The PDK used here is ASAP7 with modified .lib files: the timing, capacitance and power values were changed, while the .lef, .gds and wire RC files are unchanged. All results below are for the modified .lib, and differ from what the original PDK gives.

$ cat src/rtl/seg7_scan_driver.sv
// Multiplexed 7-segment display driver: time-slices DIGITS digits at SCAN_DIV clocks each.
// Optional macro SEG7_HEX_EN enables A-F glyphs for codes 10-15 (dark when undefined).
module seg7_scan_driver #(
  parameter int DIGITS   = 4,
  parameter int SCAN_DIV = 50000
) (
  input  logic                  clk,
  input  logic                  rst,
  input  logic [4*DIGITS-1:0]   value,
  input  logic                  load,
  input  logic [DIGITS-1:0]     dp_in,
  input  logic                  lzb,
  input  logic                  blank,
  output logic [6:0]            seg,
  output logic                  dp,
  output logic [DIGITS-1:0]     an
);

  localparam int DIV_W = (SCAN_DIV > 1) ? $clog2(SCAN_DIV) : 1;
  localparam int IDX_W = $clog2(DIGITS);
  localparam logic [DIV_W-1:0] DIV_LAST = DIV_W'(SCAN_DIV - 1);
  localparam logic [IDX_W-1:0] IDX_LAST = IDX_W'(DIGITS - 1);
  localparam logic [6:0]       SEG_DARK = 7'b1111111;

  logic [DIV_W-1:0]    div_q, div_d;
  logic [IDX_W-1:0]    idx_q, idx_d;
  logic [4*DIGITS-1:0] val_q, val_d;
  logic [DIGITS-1:0]   dpr_q, dpr_d;
  logic [6:0]          seg_q, seg_d;
  logic                dp_q, dp_d;
  logic [DIGITS-1:0]   an_q, an_d;

  logic                tick;
  logic [DIGITS-1:0]   lz;
  logic                allz;
  logic [3:0]          nib;

  function automatic logic [6:0] decode(input logic [3:0] code);
    logic [6:0] s;
    case (code)
      4'h0:    s = 7'b0000001;
      4'h1:    s = 7'b1001111;
      4'h2:    s = 7'b0010010;
      4'h3:    s = 7'b0000110;
      4'h4:    s = 7'b1001100;
      4'h5:    s = 7'b0100100;
      4'h6:    s = 7'b0100000;
      4'h7:    s = 7'b0001111;
      4'h8:    s = 7'b0000000;
      4'h9:    s = 7'b0000100;
`ifdef SEG7_HEX_EN
      4'hA:    s = 7'b0001000;
      4'hB:    s = 7'b1100000;
      4'hC:    s = 7'b0110001;
      4'hD:    s = 7'b1000010;
      4'hE:    s = 7'b0110000;
      default: s = 7'b0111000;
`else
      default: s = SEG_DARK;
`endif
    endcase
    return s;
  endfunction

  assign tick = (div_q == DIV_LAST);

  always_comb begin
    div_d = tick ? '0 : div_q + 1'b1;
    idx_d = idx_q;
    if (tick) idx_d = (idx_q == IDX_LAST) ? '0 : idx_q + 1'b1;
    val_d = load ? value : val_q;
    dpr_d = load ? dp_in : dpr_q;
  end

  // lz[k]: nibble k and everything above it are zero; digit 0 is always shown
  always_comb begin
    lz   = '0;
    allz = 1'b1;
    for (int k = DIGITS - 1; k >= 0; k--) begin
      allz  = allz & (val_q[4*k +: 4] == 4'h0);
      lz[k] = allz;
    end
    lz[0] = 1'b0;
  end

  always_comb begin
    nib   = val_q[{idx_q, 2'b00} +: 4];
    an_d  = '1;
    seg_d = SEG_DARK;
    dp_d  = 1'b1;
    if (!blank) begin
      an_d[idx_q] = 1'b0;
      if (!(lzb && lz[idx_q])) begin
        seg_d = decode(nib);
        dp_d  = ~dpr_q[idx_q];
      end
    end
  end

  always_ff @(posedge clk) begin
    if (rst) begin
      div_q <= '0;
      idx_q <= '0;
      val_q <= '0;
      dpr_q <= '0;
      seg_q <= SEG_DARK;
      dp_q  <= 1'b1;
      an_q  <= '1;
    end else begin
      div_q <= div_d;
      idx_q <= idx_d;
      val_q <= val_d;
      dpr_q <= dpr_d;
      seg_q <= seg_d;
      dp_q  <= dp_d;
      an_q  <= an_d;
    end
  end

  assign seg = seg_q;
  assign dp  = dp_q;
  assign an  = an_q;

endmodule
$ cat config.mk
export PLATFORM = asap7
export DESIGN_NAME = seg7_scan_driver
export DESIGN_NICKNAME = d
export VERILOG_FILES = /design/src/rtl/seg7_scan_driver.sv
export SDC_FILE = /design/constraint.sdc
export NUM_CORES = 1
export LEC_CHECK = 0
export BUFFER_PORTS_ARGS = -buffer_cell BUFx2_ASAP7_75t_R
export CAP_MARGIN = 20
export CORE_ASPECT_RATIO = 0.7
export CORE_MARGIN = 1.5
export CORE_UTILIZATION = 52
export CORNER = TC
export CTS_CLUSTER_SIZE = 16
export DETAILED_ROUTE_END_ITERATION = 10
export PLACE_DENSITY = 0.88
export SLEW_MARGIN = 20
export SYNTH_ARGS = -nofsm -noshare
export SYNTH_HDL_FRONTEND = slang
export SYNTH_SLANG_ARGS = --single-unit
export TC_NLDM_LIB_FILES = /design/modified/asap7sc7p5t_AO_RVT_TT_nldm_211120.lib /design/modified/asap7sc7p5t_INVBUF_RVT_TT_nldm_220122.lib /design/modified/asap7sc7p5t_OA_RVT_TT_nldm_211120.lib /design/modified/asap7sc7p5t_SIMPLE_RVT_TT_nldm_211120.lib /design/modified/asap7sc7p5t_SEQ_RVT_TT_nldm_220123.lib
$ cat constraint.sdc
# times in ps, capacitances in fF
create_clock -name clk -period 250 [get_ports clk]
set_input_delay 0 -clock clk [delete_from_list [all_inputs] [get_ports clk]]
set_output_delay 0 -clock clk [all_outputs]
set_load 1 [all_outputs]
$ cat asap7_excerpts/config.mk
# Some lines of asap7/config.mk
# The design's config.mk overrides what is set with ?=.
export DONT_USE_CELLS          = *x1p*_ASAP7* *xp*_ASAP7*
export DONT_USE_CELLS          += SDF* ICG*
export PLACE_DENSITY ?= 0.60
export MIN_ROUTING_LAYER       ?= M2
export MIN_CLK_ROUTING_LAYER   ?= M4
export MAX_ROUTING_LAYER       ?= M7
$ cat asap7_excerpts/tech.lef
# Some lines of asap7/lef/asap7_tech_1x_201209.lef
LAYER M1
  TYPE ROUTING ;
  DIRECTION VERTICAL ;
  PITCH 0.036 ;
  WIDTH 0.018 ;
END M1
LAYER M2
  TYPE ROUTING ;
  DIRECTION HORIZONTAL ;
  WIDTH 0.018 ;
  PITCH 0.045 0.036 ;
END M2
LAYER M3
  TYPE ROUTING ;
  DIRECTION VERTICAL ;
  PITCH 0.036 ;
  WIDTH 0.018 ;
END M3
LAYER M4
  TYPE ROUTING ;
  DIRECTION HORIZONTAL ;
  PITCH 0.048 ;
  WIDTH 0.024 ;
END M4
LAYER M5
  TYPE ROUTING ;
  DIRECTION VERTICAL ;
  PITCH 0.048 ;
  WIDTH 0.024 ;
END M5
LAYER M6
  TYPE ROUTING ;
  DIRECTION HORIZONTAL ;
  PITCH 0.064 ;
  WIDTH 0.032 ;
END M6
LAYER M7
  TYPE ROUTING ;
  DIRECTION VERTICAL ;
  PITCH 0.064 ;
  WIDTH 0.032 ;
  TYPE ROUTING ;
  DIRECTION VERTICAL ;
END M7
# Some lines of asap7/lef/asap7sc7p5t_28_R_1x_220121a.lef
SITE asap7sc7p5t
  CLASS CORE ;
  SIZE 0.054 BY 0.270 ;
END asap7sc7p5t
$ cat asap7_excerpts/setRC.tcl
# Some lines of asap7/setRC.tcl
# kohm/um and fF/um, for estimates until the routed wires are extracted.
set_layer_rc -layer M2 -resistance 4.62311E-02 -capacitance 1.84542E-01
set_layer_rc -layer M3 -resistance 3.63251E-02 -capacitance 1.53955E-01
set_layer_rc -layer M4 -resistance 2.03083E-02 -capacitance 1.89434E-01
set_layer_rc -layer M5 -resistance 1.93005E-02 -capacitance 1.71593E-01
set_layer_rc -layer M6 -resistance 1.18619E-02 -capacitance 1.76146E-01
set_layer_rc -layer M7 -resistance 1.25311E-02 -capacitance 1.47030E-01
set_wire_rc -signal -resistance 3.23151E-02 -capacitance 1.73323E-01
set_wire_rc -clock -resistance 5.13971E-02 -capacitance 1.44549E-01
$ cat asap7_excerpts/modified/cells.lib
/* Modified .lib (not the original ASAP7 values) */
/* Excerpt of the modified library that the flow read. It holds, for a selection of cell families,
   the type with the most instances after synthesis of run 1. It also covers part of the worst setup
   path after synthesis of run 1. Some of that path's arcs have their delay table, with only the
   index points near the path's slews and loads. Where several tables fit an arc's edges, the
   slowest sets its delay; tables that set no delay on this path are left out. Further tables are
   examples, with their first few index points only. Units and nominal conditions, the same in each
   file, are given once. Other cells, attributes and tables are omitted. */
/* /design/modified/asap7sc7p5t_AO_RVT_TT_nldm_211120.lib (modified) */
library (asap7sc7p5t_AO_RVT_TT_nldm_211120) {
  delay_model : table_lookup;
  capacitive_load_unit (1,ff);
  leakage_power_unit : "1pW";
  time_unit : "1ps";
  voltage_unit : "1V";
  nom_voltage : 0.7;
  lu_table_template (delay_template_7x7_x1) {
    variable_1 : input_net_transition;
    variable_2 : total_output_net_capacitance;
  }
  cell (AO21x1_ASAP7_75t_R) {
    area : 0.08748;
    leakage_power () {
      value : 63.0932;
    }
    pin (Y) {
      direction : output;
      function : "(A1 * A2) + (B)";
      timing () {
        related_pin : "A1";
        timing_sense : positive_unate;
        timing_type : combinational;
        cell_rise (delay_template_7x7_x1) {
          index_1 ("5, 10, 20");
          index_2 ("0.72, 1.44");
          values ( \
            "12.6214, 15.0986", \
            "13.46, 15.9361", \
            "15.0005, 17.4792" \
          );
        }
      }
    }
    pin (A1) {
      direction : input;
      capacitance : 0.639429;
    }
    pin (A2) {
      direction : input;
      capacitance : 0.655523;
    }
    pin (B) {
      direction : input;
      capacitance : 0.656348;
    }
  }
}
/* /design/modified/asap7sc7p5t_INVBUF_RVT_TT_nldm_220122.lib (modified) */
library (asap7sc7p5t_INVBUF_RVT_TT_nldm_211120) {
  lu_table_template (delay_template_7x7_x1) {
    variable_1 : input_net_transition;
    variable_2 : total_output_net_capacitance;
  }
  cell (BUFx2_ASAP7_75t_R) {
    area : 0.0729;
    leakage_power () {
      value : 95.4982;
    }
    pin (Y) {
      direction : output;
      function : "A";
    }
    pin (A) {
      direction : input;
      capacitance : 0.598392;
    }
  }
  cell (BUFx3_ASAP7_75t_R) {
    area : 0.08748;
    pin (Y) {
      direction : output;
      function : "A";
      timing () {
        related_pin : "A";
        timing_sense : positive_unate;
        timing_type : combinational;
        cell_fall (delay_template_7x7_x1) {
          index_1 ("5, 10, 20");
          index_2 ("1.44, 2.88, 5.76");
          values ( \
            "16.9723, 19.244, 23.0779", \
            "18.6996, 20.9777, 24.8101", \
            "22.463, 24.7211, 28.5323" \
          );
        }
      }
    }
    pin (A) {
      direction : input;
      capacitance : 0.705141;
    }
  }
  cell (INVx1_ASAP7_75t_R) {
    area : 0.04374;
    leakage_power () {
      value : 23.0215;
    }
    pin (Y) {
      direction : output;
      function : "!A";
      timing () {
        related_pin : "A";
        timing_sense : negative_unate;
        timing_type : combinational;
        cell_rise (delay_template_7x7_x1) {
          index_1 ("5, 10");
          index_2 ("0.72, 1.44");
          values ( \
            "6.14736, 8.75871", \
            "7.74243, 10.3382" \
          );
        }
      }
    }
    pin (A) {
      direction : input;
      capacitance : 0.533138;
    }
  }
}
/* /design/modified/asap7sc7p5t_OA_RVT_TT_nldm_211120.lib (modified) */
library (asap7sc7p5t_OA_RVT_TT_nldm_211120) {
  lu_table_template (delay_template_7x7_x1) {
    variable_1 : input_net_transition;
    variable_2 : total_output_net_capacitance;
  }
  power_lut_template (power_template_7x7_x1) {
    variable_1 : input_transition_time;
    variable_2 : total_output_net_capacitance;
  }
  cell (OA211x2_ASAP7_75t_R) {
    area : 0.11664;
    leakage_power () {
      value : 57.0406;
    }
    pin (Y) {
      direction : output;
      function : "(A1 * B * C) + (A2 * B * C)";
      timing () {
        related_pin : "A1";
        timing_sense : positive_unate;
        timing_type : combinational;
        cell_rise (delay_template_7x7_x1) {
          index_1 ("5, 10");
          index_2 ("1.44, 2.88");
          values ( \
            "22.9233, 26.5714", \
            "24.1511, 27.8038" \
          );
        }
      }
      internal_power () {
        related_pin : "C";
        when : "(!A1 * A2 * B)";
        rise_power (power_template_7x7_x1) {
          index_1 ("5, 10, 20");
          index_2 ("1.44, 2.88");
          values ( \
            "0.180626, 0.18656", \
            "0.178735, 0.184801", \
            "0.177387, 0.182989" \
          );
        }
      }
    }
    pin (A1) {
      direction : input;
      capacitance : 0.419759;
    }
    pin (A2) {
      direction : input;
      capacitance : 0.444541;
    }
    pin (B) {
      direction : input;
      capacitance : 0.338678;
    }
    pin (C) {
      direction : input;
      capacitance : 0.34783;
    }
  }
}
/* /design/modified/asap7sc7p5t_SIMPLE_RVT_TT_nldm_211120.lib (modified) */
library (asap7sc7p5t_SIMPLE_RVT_TT_nldm_211120) {
  lu_table_template (delay_template_7x7_x1) {
    variable_1 : input_net_transition;
    variable_2 : total_output_net_capacitance;
  }
  power_lut_template (power_template_7x7_x1) {
    variable_1 : input_transition_time;
    variable_2 : total_output_net_capacitance;
  }
  cell (AND2x4_ASAP7_75t_R) {
    area : 0.1458;
    pin (Y) {
      direction : output;
      function : "(A * B)";
      timing () {
        related_pin : "B";
        timing_sense : positive_unate;
        timing_type : combinational;
        cell_rise (delay_template_7x7_x1) {
          index_1 ("5, 10");
          index_2 ("2.88, 5.76");
          values ( \
            "12.1391, 14.4743", \
            "13.1163, 15.4434" \
          );
        }
      }
    }
    pin (A) {
      direction : input;
      capacitance : 1.06373;
    }
    pin (B) {
      direction : input;
      capacitance : 1.02587;
    }
  }
  cell (AND3x1_ASAP7_75t_R) {
    area : 0.08748;
    leakage_power () {
      value : 36.2736;
    }
    pin (Y) {
      direction : output;
      function : "(A * B * C)";
    }
    pin (A) {
      direction : input;
      capacitance : 0.613345;
    }
    pin (B) {
      direction : input;
      capacitance : 0.575136;
    }
    pin (C) {
      direction : input;
      capacitance : 0.574382;
    }
  }
  cell (NAND2x1_ASAP7_75t_R) {
    area : 0.08748;
    leakage_power () {
      value : 40.1436;
    }
    pin (Y) {
      direction : output;
      function : "(!A) + (!B)";
      timing () {
        related_pin : "A";
        timing_sense : negative_unate;
        timing_type : combinational;
        cell_rise (delay_template_7x7_x1) {
          index_1 ("5, 10, 20");
          index_2 ("0.72, 1.44");
          values ( \
            "9.13185, 11.7403", \
            "10.6414, 13.3355", \
            "13.8606, 16.504" \
          );
        }
      }
      internal_power () {
        related_pin : "B";
        rise_power (power_template_7x7_x1) {
          index_1 ("5, 10, 20");
          index_2 ("0.72, 1.44");
          values ( \
            "0.298598, 0.310476", \
            "0.286851, 0.296157", \
            "0.27523, 0.282311" \
          );
        }
      }
    }
    pin (A) {
      direction : input;
      capacitance : 1.0595;
    }
    pin (B) {
      direction : input;
      capacitance : 1.05965;
    }
  }
  cell (NOR2x1_ASAP7_75t_R) {
    area : 0.08748;
    leakage_power () {
      value : 32.8251;
    }
    pin (Y) {
      direction : output;
      function : "(!A * !B)";
      timing () {
        related_pin : "A";
        timing_sense : negative_unate;
        timing_type : combinational;
        cell_rise (delay_template_7x7_x1) {
          index_1 ("5, 10, 20");
          index_2 ("0.72, 1.44");
          values ( \
            "10.5406, 13.727", \
            "12.2483, 15.4599", \
            "14.9596, 18.5332" \
          );
        }
      }
    }
    pin (A) {
      direction : input;
      capacitance : 0.971319;
    }
    pin (B) {
      direction : input;
      capacitance : 0.986665;
    }
  }
  cell (OR3x1_ASAP7_75t_R) {
    area : 0.08748;
    leakage_power () {
      value : 50.3811;
    }
    pin (Y) {
      direction : output;
      function : "(A) + (B) + (C)";
    }
    pin (A) {
      direction : input;
      capacitance : 0.573764;
    }
    pin (B) {
      direction : input;
      capacitance : 0.53647;
    }
    pin (C) {
      direction : input;
      capacitance : 0.536748;
    }
  }
  cell (OR5x1_ASAP7_75t_R) {
    area : 0.11664;
    pin (Y) {
      direction : output;
      function : "(A) + (B) + (C) + (D) + (E)";
      timing () {
        related_pin : "E";
        timing_sense : positive_unate;
        timing_type : combinational;
        cell_fall (delay_template_7x7_x1) {
          index_1 ("20, 40, 80");
          index_2 ("0.72, 1.44, 2.88, 5.76");
          values ( \
            "36.7952, 40.2351, 45.7678, 54.7809", \
            "39.2505, 42.7008, 48.2256, 57.2376", \
            "42.9344, 46.4485, 52.0505, 61.1453" \
          );
        }
      }
    }
    pin (A) {
      direction : input;
      capacitance : 0.501161;
    }
    pin (B) {
      direction : input;
      capacitance : 0.455577;
    }
    pin (C) {
      direction : input;
      capacitance : 0.453966;
    }
    pin (D) {
      direction : input;
      capacitance : 0.454577;
    }
    pin (E) {
      direction : input;
      capacitance : 0.490766;
    }
  }
  cell (XNOR2x2_ASAP7_75t_R) {
    area : 0.16038;
    leakage_power () {
      value : 120.634;
    }
    pin (Y) {
      direction : output;
      function : "(A * B) + (!A * !B)";
    }
    pin (A) {
      direction : input;
      capacitance : 1.03101;
    }
    pin (B) {
      direction : input;
      capacitance : 0.996769;
    }
  }
  cell (XOR2x2_ASAP7_75t_R) {
    area : 0.16038;
    pin (Y) {
      direction : output;
      function : "(A * !B) + (!A * B)";
      timing () {
        related_pin : "B";
        timing_sense : negative_unate;
        timing_type : combinational;
        when : "A";
        cell_rise (delay_template_7x7_x1) {
          index_1 ("10, 20");
          index_2 ("1.44, 2.88");
          values ( \
            "23.6497, 26.2652", \
            "26.0402, 28.6554" \
          );
        }
      }
    }
    pin (A) {
      direction : input;
      capacitance : 0.976087;
    }
    pin (B) {
      direction : input;
      capacitance : 1.03035;
    }
  }
}
/* /design/modified/asap7sc7p5t_SEQ_RVT_TT_nldm_220123.lib (modified) */
library (asap7sc7p5t_SEQ_RVT_TT_nldm_220123) {
  lu_table_template (delay_template_7x7) {
    variable_1 : input_net_transition;
    variable_2 : total_output_net_capacitance;
  }
  power_lut_template (passive_power_template_7x1) {
    variable_1 : input_transition_time;
  }
  cell (DFFHQNx1_ASAP7_75t_R) {
    area : 0.2916;
    leakage_power () {
      value : 91.8948;
    }
    pin (QN) {
      direction : output;
      function : "IQN";
      timing () {
        related_pin : "CLK";
        timing_sense : non_unate;
        timing_type : rising_edge;
        cell_fall (delay_template_7x7) {
          index_1 ("5, 10");
          index_2 ("2.88, 5.76");
          values ( \
            "64.8394, 78.5083", \
            "66.7514, 80.4208" \
          );
        }
      }
    }
    pin (CLK) {
      direction : input;
      capacitance : 0.441504;
      internal_power () {
        when : "(!D * !QN)";
        fall_power (passive_power_template_7x1) {
          index_1 ("5, 10, 20");
          values ( \
            "0.918139, 0.912648, 0.90321" \
          );
        }
      }
    }
    pin (D) {
      direction : input;
      capacitance : 0.519704;
    }
    ff (IQN,IQNN) {
      clocked_on : "CLK";
      next_state : "!D";
    }
  }
}
Results with the modified .lib:
# Cells and area after synthesis of run 1, for the excerpt's cell types
[synth_cells_by_type]
columns = ["lib_cell", "n", "area_um2"]
rows = [
  ["DFFHQNx1", 50, 14.580],
  ["NAND2x1", 40, 3.499],
  ["BUFx2", 31, 2.260],
  ["INVx1", 29, 1.268],
  ["OA211x2", 27, 3.149],
  ["AND3x1", 16, 1.400],
  ["AO21x1", 11, 0.962],
  ["OR3x1", 11, 0.962],
  ["XNOR2x2", 3, 0.481],
  ["NOR2x1", 3, 0.262],
  ["XOR2x2", 2, 0.321],
  ["OR5x1", 2, 0.233],
  ["AND2x4", 1, 0.146],
  ["BUFx3", 1, 0.087],
  ["types not in the excerpt (14)", 48, 5.686],
  ["all cells", 275, 35.298],
]

# Slew, load and delay along the worst setup path after synthesis of run 1
# No wires, ideal clock.
[synth_launch]
kind = "reg-to-reg"
launch_clk_at_ps = 0.0
[synth_arcs]
columns = ["lib_cell", "arc", "edges", "in_slew_ps", "fanout", "output_load_fF", "cell_delay_ps"]
rows = [
  ["DFFHQNx1", "CLK->QN", "rise->fall", 0.0, 6, 4.13, 68.9],
  ["OR5x1", "B->Y", "fall->fall", 47.2, 1, 0.71, 37.4],
  ["BUFx3", "A->Y", "fall->fall", 12.4, 7, 4.28, 23.8],
  ["OR4x1", "C->Y", "fall->fall", 14.6, 5, 3.15, 37.8],
  ["OR5x1", "E->Y", "fall->fall", 23.6, 2, 1.58, 41.2],
  ["XOR2x2", "B->Y", "fall->rise", 17.3, 1, 1.02, 24.6],
  ["AND2x4", "B->Y", "rise->rise", 7.6, 1, 0.52, 10.7],
]
[synth_capture]
arrival_ps = 244.4
required_time_ps = 238.4
slack_ps = -5.9

Results with the modified .lib:
==> results.cfg, run 1 <==
[worst_setup_path]
start_kind = register
cp_max_fo = 5
required_ps = 295
criticalPathCategory = register to register
worst_ep_arrival_time_ps = 292
reg2reg_depth = 5
cp-end-kind = register

[cells_and_area]
drive_gt1_share_pct = 49.5
n_antenna_cell = 0
final_common_cell = BUFx2
final_cell_mix = BUFx2, DFFHQNx1, NAND2x1
final_util_pct = 65.8
final_nets = 391
area_growth_pct = 23.8

[global_routing]
grt_pass1_wl_um = 1040
grt.total_usage_pct = 6.08
grt_overflow = 0
grt_max_degree = 41
grt_pass1_vias = 2523

[min_path]
min_path_type = primary input to register
min_delay_path_depth = 5

[yosys]
synth-seq-cells = 50
ys_types = 28
seq_area_frac_synth_pct = 41.3
synthCells = 275
synth_fa_ha_area_share_pct = 0
syn-cell-area_um2 = 35.3
synth_xor_area_share_pct = 2.27
synthSimpleGateAreaFrac_pct = 25.9
syn_area_per_cell_um2 = 0.128
syn-num-nets = 300
synth_comb_area_leader = simple AND/OR/NAND/NOR gates
yosysWarnings = 1
synth_compound_area_share_pct = 19.6

[placement]
io_buffers = 36
place_hpwl_um = 438
routabilityCongestion = 0.521
pre_cts_ws_ps = 13.1

[pwr]
power_frac_comb_pct = 15.2
p_seq_share_pct = 65.8
ir_worst_vdd_mv = 4.37
power_switching_share_pct = 17.9
pwr-share-clk_pct = 19.0
power.density_mw_per_mm2 = 13900
p_leak_nw = 19.6
p_int_mw = 0.500
switchingPower_mw = 0.109

[clocking]
cts_tree = built
root_buffer = BUFx2
clk_pin_slew_ps = 41
cts_resized = 0
clkLatencyLatePin_ps = 59
h-tree-depth = 2
cts_buffers = 5
cts.path.max_buffers = 2
cts_sinks = 50

[route]
ant_nets = 0
drc = 0
routedWlPerCell_um = 1.52
dr_total_vias = 2654
wl_m4_um = 51
top_layer_used = M5
dr.pass1.iters = 3
wl_m2_um = 259
routed_wl_um = 633
drt-initial-drc-count = 32
wl_m3_um = 302
viasPerCell = 6.38

[die]
die_w_um = 12.8
pin_count = 37
fp.coreArea_um2 = 66.3
rows = 25
initial_core_util_pct = 53.2
die_area_um2 = 127
die_y_um = 9.89

[sta]
setup_violations = 0
period_minus_slack_ps = 246
holdWs_ps = 4.53
fmax_mhz = 4060
max_slew_margin_pct = 60.3
worst_slew_pin_slew_ps = 127
fin_ws_ps = 3.52
drv_slew = 0
finalCritPeriodShare_pct = 98.6
hold_violations = 0
clock_skew_ps = 6.45

[flow_run]
max-cap-violations = 0

[run_status]
run_status = finished, final reports clean
==> kinds of logic after synthesis <==
logic type             Yosys count
AO/OA/AOI/OAI                   56
AND/OR/NAND/NOR                101
buffers and inverters           63
XOR/XNOR                         5
flip-flops                      50
==> path summary, 6_finish.rpt <==
| check | slack [ps] | endpoint | from |
|---|---|---|---|
| setup / recovery | 4 | div_q[15]$_SDFF_PP0_ | div_q[3]$_SDFF_PP0_ |
| hold / removal | 5 | seg[6]$_SDFF_PP1_ | lzb |
| setup reg to reg | 4 | div_q[15]$_SDFF_PP0_ | div_q[3]$_SDFF_PP0_ |
| hold reg to reg | 61 | div_q[14]$_SDFF_PP0_ | div_q[13]$_SDFF_PP0_ |
==> power by group through the flow <==
stage               sequential (mW)  clock, mW  combinational, mW
global placement              0.417          0             0.0638
global route                  0.401      0.122             0.0961
CTS                           0.401      0.117             0.0877
detailed placement            0.418          0             0.0646
floorplan                     0.417          0             0.0582
finish                        0.401      0.116             0.0925
==> synth_stat cells <==
cell / count / share of area [%]
OAI22x1: 2 / 0.83
OR2x2: 8 / 2.0
AO31x2: 1 / 0.66
AND2x4: 1 / 0.41
BUFx2: 31 / 6.4
OA21x2: 2 / 0.58
AND2x2: 9 / 2.2
BUFx3: 1 / 0.25
OR3x1: 11 / 2.7
XNOR2x2: 3 / 1.4
AO221x1: 3 / 1.2
OR4x1: 9 / 2.6
NOR2x1: 3 / 0.74
INVx1: 29 / 3.6
OA211x2: 27 / 8.9
NAND2x1: 40 / 9.9
AND3x1: 16 / 4.0
DFFHQNx1: 50 / 41
OR5x1: 2 / 0.66
AO211x2: 3 / 2.0
BUFx6f: 1 / 0.41
AOI211x1: 2 / 0.99
AO21x1: 11 / 2.7
OAI21x1: 5 / 1.7
AND4x1: 1 / 0.29
BUFx4f: 1 / 0.33
XOR2x2: 2 / 0.91
AND5x1: 1 / 0.33
==> critical path: stages (launching register included) <==
cell	delay (ps)
DFFHQNx1	75
OR5x1	43
OR4x1	40
OR5x1	40
XOR2x2	24
AND2x4	11
==> flip-flops by register name, summed over array words and instances, names as in the netlist <==
| signal | flops |
|---|---|
| an | 4 |
| div_q | 16 |
| dp | 1 |
| dpr_q | 4 |
| idx_q | 2 |
| seg | 7 |
| val_q | 16 |
==> final cells by class <==
type,count,area (µm²)
clock inverters,1,0.0875
well taps,50,1.46
flip-flops and latches,50,14.6
repair buffers,118,8.91
clock buffers,6,0.539
multi-input cells,162,16.8
inverters,29,1.27
fillers,277,22.7
==> layer usage <==
metal,vias to the layer above,track usage (%)
M1,1095,-
M2,1405,13.4
M3,134,12.0
M4,20,2.12
M5,0,1.94
M6,0,0
M7,-,0
==> what timing repair did <==
| action | 4_1_cts | 5_1_grt |
|---|---|---|
| endpoints found under the hold margin | 34 | 0 |
| endpoints found under the setup margin | 0 | 1 |
| hold buffers | 65 | 0 |
| setup buffers | 0 | 4 |
==> stage by stage <==
step	TNS, ps	area [µm²]	std cells	total power, mW
2_1_floorplan	-2.28	35.3	275	0.475
3_3_place_gp	0	38.0	340	0.481
3_5_place_dp	0	38.0	340	0.482
4_1_cts	0	43.3	412	0.605
5_1_grt	-0.508	43.7	416	0.619
6_report	0	43.7	416	0.609
(Power assumes the default switching activity.)
==> run 2, diff against run 1 <==
--- a/config.mk
+++ b/config.mk
@@ -14,6 +14,7 @@
 export CTS_CLUSTER_SIZE = 16
 export DETAILED_ROUTE_END_ITERATION = 10
 export PLACE_DENSITY = 0.88
+export REMOVE_ABC_BUFFERS = 1
 export SLEW_MARGIN = 20
 export SYNTH_ARGS = -nofsm -noshare
 export SYNTH_HDL_FRONTEND = slang
Results with the modified .lib:
==> results.cfg, run 2 (synthesis gave the netlist of run 1 again) <==
[die]
die_w_um = 12.8
rows = 25
initial_core_util_pct = 53.2
die_area_um2 = 127
fp.coreArea_um2 = 66.3
die_y_um = 9.89
pin_count = 37

[route]
wl_m2_um = 267
drt-initial-drc-count = 62
drc = 0
routed_wl_um = 662
routedWlPerCell_um = 1.60
wl_m3_um = 314
ant_nets = 0
viasPerCell = 6.45
dr.pass1.iters = 3
wl_m4_um = 61
dr_total_vias = 2662

[worst_setup_path]
cp-end-kind = register
reg2reg_depth = 5
cp_max_fo = 5
r2r-start = div_q[2]$_SDFF_PP0_
start_kind = register
required_ps = 301
worst_ep_arrival_time_ps = 296
criticalPathCategory = register to register
r2r_end = div_q[15]$_SDFF_PP0_
rrSetupSlack_ps = 5

[placement]
io_buffers = 36
place_hpwl_um = 422
post_dp_cell_area_um2 = 37.9
routabilityCongestion = 0.529

[min_path]
whs_endpoint = val_q[12]$_SDFFE_PP0P_
min_delay_path_depth = 5
min_path_type = primary input to register
hp-start = value[12]

[cells_and_area]
final_nets = 387
seqCellArea_um2 = 14.6
final_util_pct = 65.5
fin_area_um2 = 43.4
n_antenna_cell = 0
final_common_cell = BUFx2
multi_input_area_um2 = 16.8
area_growth_pct = 23.0
final_cell_mix = BUFx2, DFFHQNx1, NAND2x1
drive_gt1_share_pct = 48.8
fillers = 322

[clocking]
cts.path.max_buffers = 2
root_buffer = BUFx2
cts_tree = built
cts_buffers = 5
cts_resized = 0
h-tree-depth = 2
ctsHoldBuffers = 65
cts_sinks = 50
clkLatencyLatePin_ps = 60
clk_pin_slew_ps = 44
cts_setup_buffers = 0

[flow_run]
max-cap-violations = 0

[sta]
period_minus_slack_ps = 245
drv_slew = 0
fmax_mhz = 4080
rsz0062_at_grt = no
max_slew_margin_pct = 61.5
setup_violations = 0
clock_skew_ps = 5.80
hold_violations = 0
worst_slew_pin_slew_ps = 123
finalCritPeriodShare_pct = 98.0

[global_routing]
grt_pass1_wl_um = 1080
grt.total_usage_pct = 6.34
grt_max_degree = 41
grt_pass1_vias = 2448
grt_overflow = 0

[pwr]
p_leak_nw = 19.2
ir_worst_vdd_mv = 4.70
power.density_mw_per_mm2 = 14300

[run_status]
run_status = finished, final reports clean
## run 2: area by class of cell
cell class / instances / area share, %
sequential: 50 / 33.6
clock inverter: 1 / 0.101
clock buffer: 7 / 1.58
multi-input combinational: 162 / 38.8
tap: 50 / 3.36
inverter: 29 / 2.92
timing repair buffer: 114 / 19.7
## run 2: stage by stage
stage	hold slack [ps]	instances	setup TNS [ps]	setup slack [ps]	power [mW]
after floorplan	14.6	241	-274	-43.0	0.465
after global placement	30.8	339	0	18.8	0.482
after detailed placement	31.0	339	0	13.7	0.483
after CTS	3.01	412	0	6.01	0.620
after global routing	6.98	413	0	1.21	0.633
final	9.78	413	0	4.98	0.622
## run 2: power by group
part           internal (mW)  switching (mW)  total, mW
sequential             0.392         0.00876      0.401
clock                 0.0599          0.0704      0.130
combinational         0.0583          0.0321     0.0904
total                  0.511           0.111      0.622
## run 2: per-layer routing
metal / share of wire, % / vias to the layer above / GRT usage (%)
M7: 0 / - / 0
M6: 0 / 0 / 0
M5: 2.9 / 0 / 1.52
M4: 9.2 / 23 / 2.50
M3: 47 / 167 / 12.5
M2: 40 / 1384 / 14.2
M1: - / 1088 / -
## run 2: critical path, cell delays in order (launching register included)
cell and delay (ps):
DFFHQNx1 78, OR5x1 42, OR4x1 39, OR5x1 43, XOR2x2 25, AND2x4 11
## run 2: how the worst max path moves through the flow
stage,from,slack (ps),to,cells after the start
after floorplan,idx_q[0]$_SDFFE_PP0P_,-43,seg[3]$_SDFF_PP1_,5
after global placement,idx_q[0]$_SDFFE_PP0P_,19,seg[0]$_SDFF_PP1_,6
after detailed placement,idx_q[0]$_SDFFE_PP0P_,14,seg[0]$_SDFF_PP1_,6
after CTS,div_q[2]$_SDFF_PP0_,6,div_q[15]$_SDFF_PP0_,5
after global routing,div_q[2]$_SDFF_PP0_,1,div_q[15]$_SDFF_PP0_,5
final,div_q[2]$_SDFF_PP0_,5,div_q[15]$_SDFF_PP0_,5
==> run 3, diff against run 2 <==
--- a/config.mk
+++ b/config.mk
@@ -5,6 +5,7 @@
 export SDC_FILE = /design/constraint.sdc
 export NUM_CORES = 1
 export LEC_CHECK = 0
+export ABC_AREA = 1
 export BUFFER_PORTS_ARGS = -buffer_cell BUFx2_ASAP7_75t_R
 export CAP_MARGIN = 20
 export CORE_ASPECT_RATIO = 0.7
Results with the modified .lib:
==> results.cfg, run 3 <==
[pwr]
ir_worst_vdd_mv = 5.40
power_switching_share_pct = 18.7
p_seq_share_pct = 63.9
total_power_mw = 0.623
p_int_mw = 0.506
pwr-share-clk_pct = 21.0
power.density_mw_per_mm2 = 13700
power_frac_comb_pct = 15.1
switchingPower_mw = 0.117
p_leak_nw = 19.5

[yosys]
synth_top_cell_by_area = DFFHQNx1
synth_xor_area_share_pct = 1.73
syn-cell-area_um2 = 37.0
syn_area_per_cell_um2 = 0.123
yosysMostFrequentCell = DFFHQNx1
async_reset_ff_share_pct = 0
synth.top_cells.by_count = DFFHQNx1, INVx1, AND2x2, OA21x2, NAND2x1
seq_area_frac_synth_pct = 39.4
synth_comb_area_leader = simple AND/OR/NAND/NOR gates
yosysWarnings = 1
synth-seq-cells = 50
ys_types = 27
synth_fa_ha_area_share_pct = 0
synth_area_leaders = DFFHQNx1, OA21x2, AND2x2
synth_ff_type = DFFHQNx1
synth_compound_area_share_pct = 20.1
synthSimpleGateAreaFrac_pct = 27.4
synthCells = 301
synth_top_area_share_pct = 39.4

[clocking]
cts.path.max_buffers = 2
cts_setup_buffers = 0
cts_buffers = 5
cts_resized = 0
clkLatencyLatePin_ps = 60
ctsHoldBuffers = 69
h-tree-depth = 2
cts_tree = built
root_buffer = BUFx2
cts_sinks = 50
clk_pin_slew_ps = 44

[sta]
tns_ps = 0
setup_violations = 0
finalCritPeriodShare_pct = 91.7
hold_violations = 0
period_minus_slack_ps = 229
fmax_mhz = 4360
drv_slew = 0
max_slew_margin_pct = 62.2
worst_slew_pin_slew_ps = 121
rsz0062_at_grt = no
clock_skew_ps = 6.03

[worst_setup_path]
max_stage_delay_ps = 69
crit_top_cell = NAND2x2
cp_max_fo = 19
required_ps = 296
worst_ep_arrival_time_ps = 275
reg2reg_depth = 8
cp-end-kind = register
criticalPathCategory = register to register
slowest_stage = DFFHQNx1
cp-startpoint = idx_q[0]$_SDFFE_PP0P_
start_kind = register
crit_chain = BUFx6f, NOR2x1, OAI21x1, AND2x2, NAND2x2, INVx2, NAND2x2, NAND3x2
r2r-start = idx_q[0]$_SDFFE_PP0P_

[global_routing]
grt_max_degree = 29
grt_overflow = 0
grt_util_m2_pct = 15.7
globalRoutem3Util_pct = 12.4
grt_pass1_wl_um = 1150
grt_pass1_vias = 2651
grt.total_usage_pct = 6.84
grtUsagem4_pct = 2.79
gr-max-usage-layer = M2

[placement]
io_buffers = 36
place_hpwl_um = 466
post_dp_cell_area_um2 = 39.5
routabilityCongestion = 0.521

[min_path]
min_path_type = primary input to register
min_delay_path_depth = 5
hp-start = dp_in[2]

[die]
pin_count = 37
initial_core_util_pct = 54.6
die_area_um2 = 132
die_w_um = 13.1
rows = 25
fp.coreArea_um2 = 67.8
die_y_um = 10.1

[route]
routedWlPerCell_um = 1.50
dr.pass1.iters = 3
dr_total_vias = 2737
wl_m2_um = 280
drt-initial-drc-count = 50
ant_nets = 0
wl_m4_um = 62
viasPerCell = 6.04
routed_wl_um = 681
drc = 0
wl_m3_um = 304

[cells_and_area]
fin_area_um2 = 45.7
final_common_cell = BUFx2
drive_gt1_share_pct = 49.9
area_growth_pct = 23.2
final_util_pct = 67.3
final_nets = 427
n_antenna_cell = 0
fillers = 329
final_cell_mix = BUFx2, DFFHQNx1, INVx1

[flow_run]
max-cap-violations = 0

[run_status]
run_status = finished, final reports clean
run 3: cell types whose count changed in the layout (fill, tap and decap cells not counted), moves of 12 or more:
cell,delta
AND2x2,+20
INVx1,+18
NAND2x1,-16
NOR2x1,+12
OA211x2,-19
OA21x2,+26
run 3: worst paths after layout:
| path | slack (ps) | to |
|---|---|---|
| hold / removal | 4 | dpr_q[2]$_SDFFE_PP0P_ |
| setup reg to reg | 21 | seg[3]$_SDFF_PP1_ |
| hold reg to reg | 57 | div_q[0]$_SDFF_PP0_ |
| setup / recovery | 21 | seg[3]$_SDFF_PP1_ |
run 3: per-layer routing:
metal / vias to the layer above / part of all wire (%)
M3: 152 / 45
M1: 1154 / -
M2: 1398 / 41
M6: 0 / 0
M5: 2 / 5.0
M7: - / 0
M4: 31 / 9.1
run 3: area by class of cell:
cell class	instances	area [µm²]	area share, %
Clock buffer	7	0.656	1.44
Clock inverter	1	0.0875	0.192
Inverter	52	2.35	5.14
Multi-Input combinational cell	181	18.3	40.0
Sequential cell	50	14.6	31.9
Tap cell	50	1.46	3.19
Timing Repair Buffer	112	8.25	18.1
run 3: logic make-up (layout without fill, tap and decap cells):
| family | after synthesis | in the layout |
|---|---|---|
| buf+inv | 70 | 172 |
| simple gates | 107 | 107 |
| xor+xnor | 4 | 4 |
| compound gates | 70 | 70 |
| flops | 50 | 50 |
run 3: power by group through the flow:
| stage | sequential (mW) | combinational, mW | clock [mW] |
|---|---|---|---|
| final | 0.398 | 0.0943 | 0.131 |
| after global routing | 0.399 | 0.0987 | 0.139 |
| after CTS | 0.398 | 0.0917 | 0.131 |
| after detailed placement | 0.415 | 0.0673 | 0 |
| after global placement | 0.415 | 0.0667 | 0 |
| after floorplan | 0.414 | 0.0499 | 0 |
run 3: worst max-delay path: cells and delay by family (launching register included):
family	cells	cell delay, ps
compound gates	1	19
buf+inv	2	46
flops	1	69
simple gates	5	78
run 3: per-stage QoR:
| step | hold WS (ps) | worst slack, ps | cells |
|---|---|---|---|
| after floorplan | -7.69 | -24.9 | 283 |
| after global placement | 16.7 | 32.1 | 371 |
| after detailed placement | 17.1 | 28.7 | 371 |
| after CTS | 1.02 | 23.0 | 448 |
| after global routing | 0.120 | 9.30 | 453 |
| final | 3.58 | 20.6 | 453 |
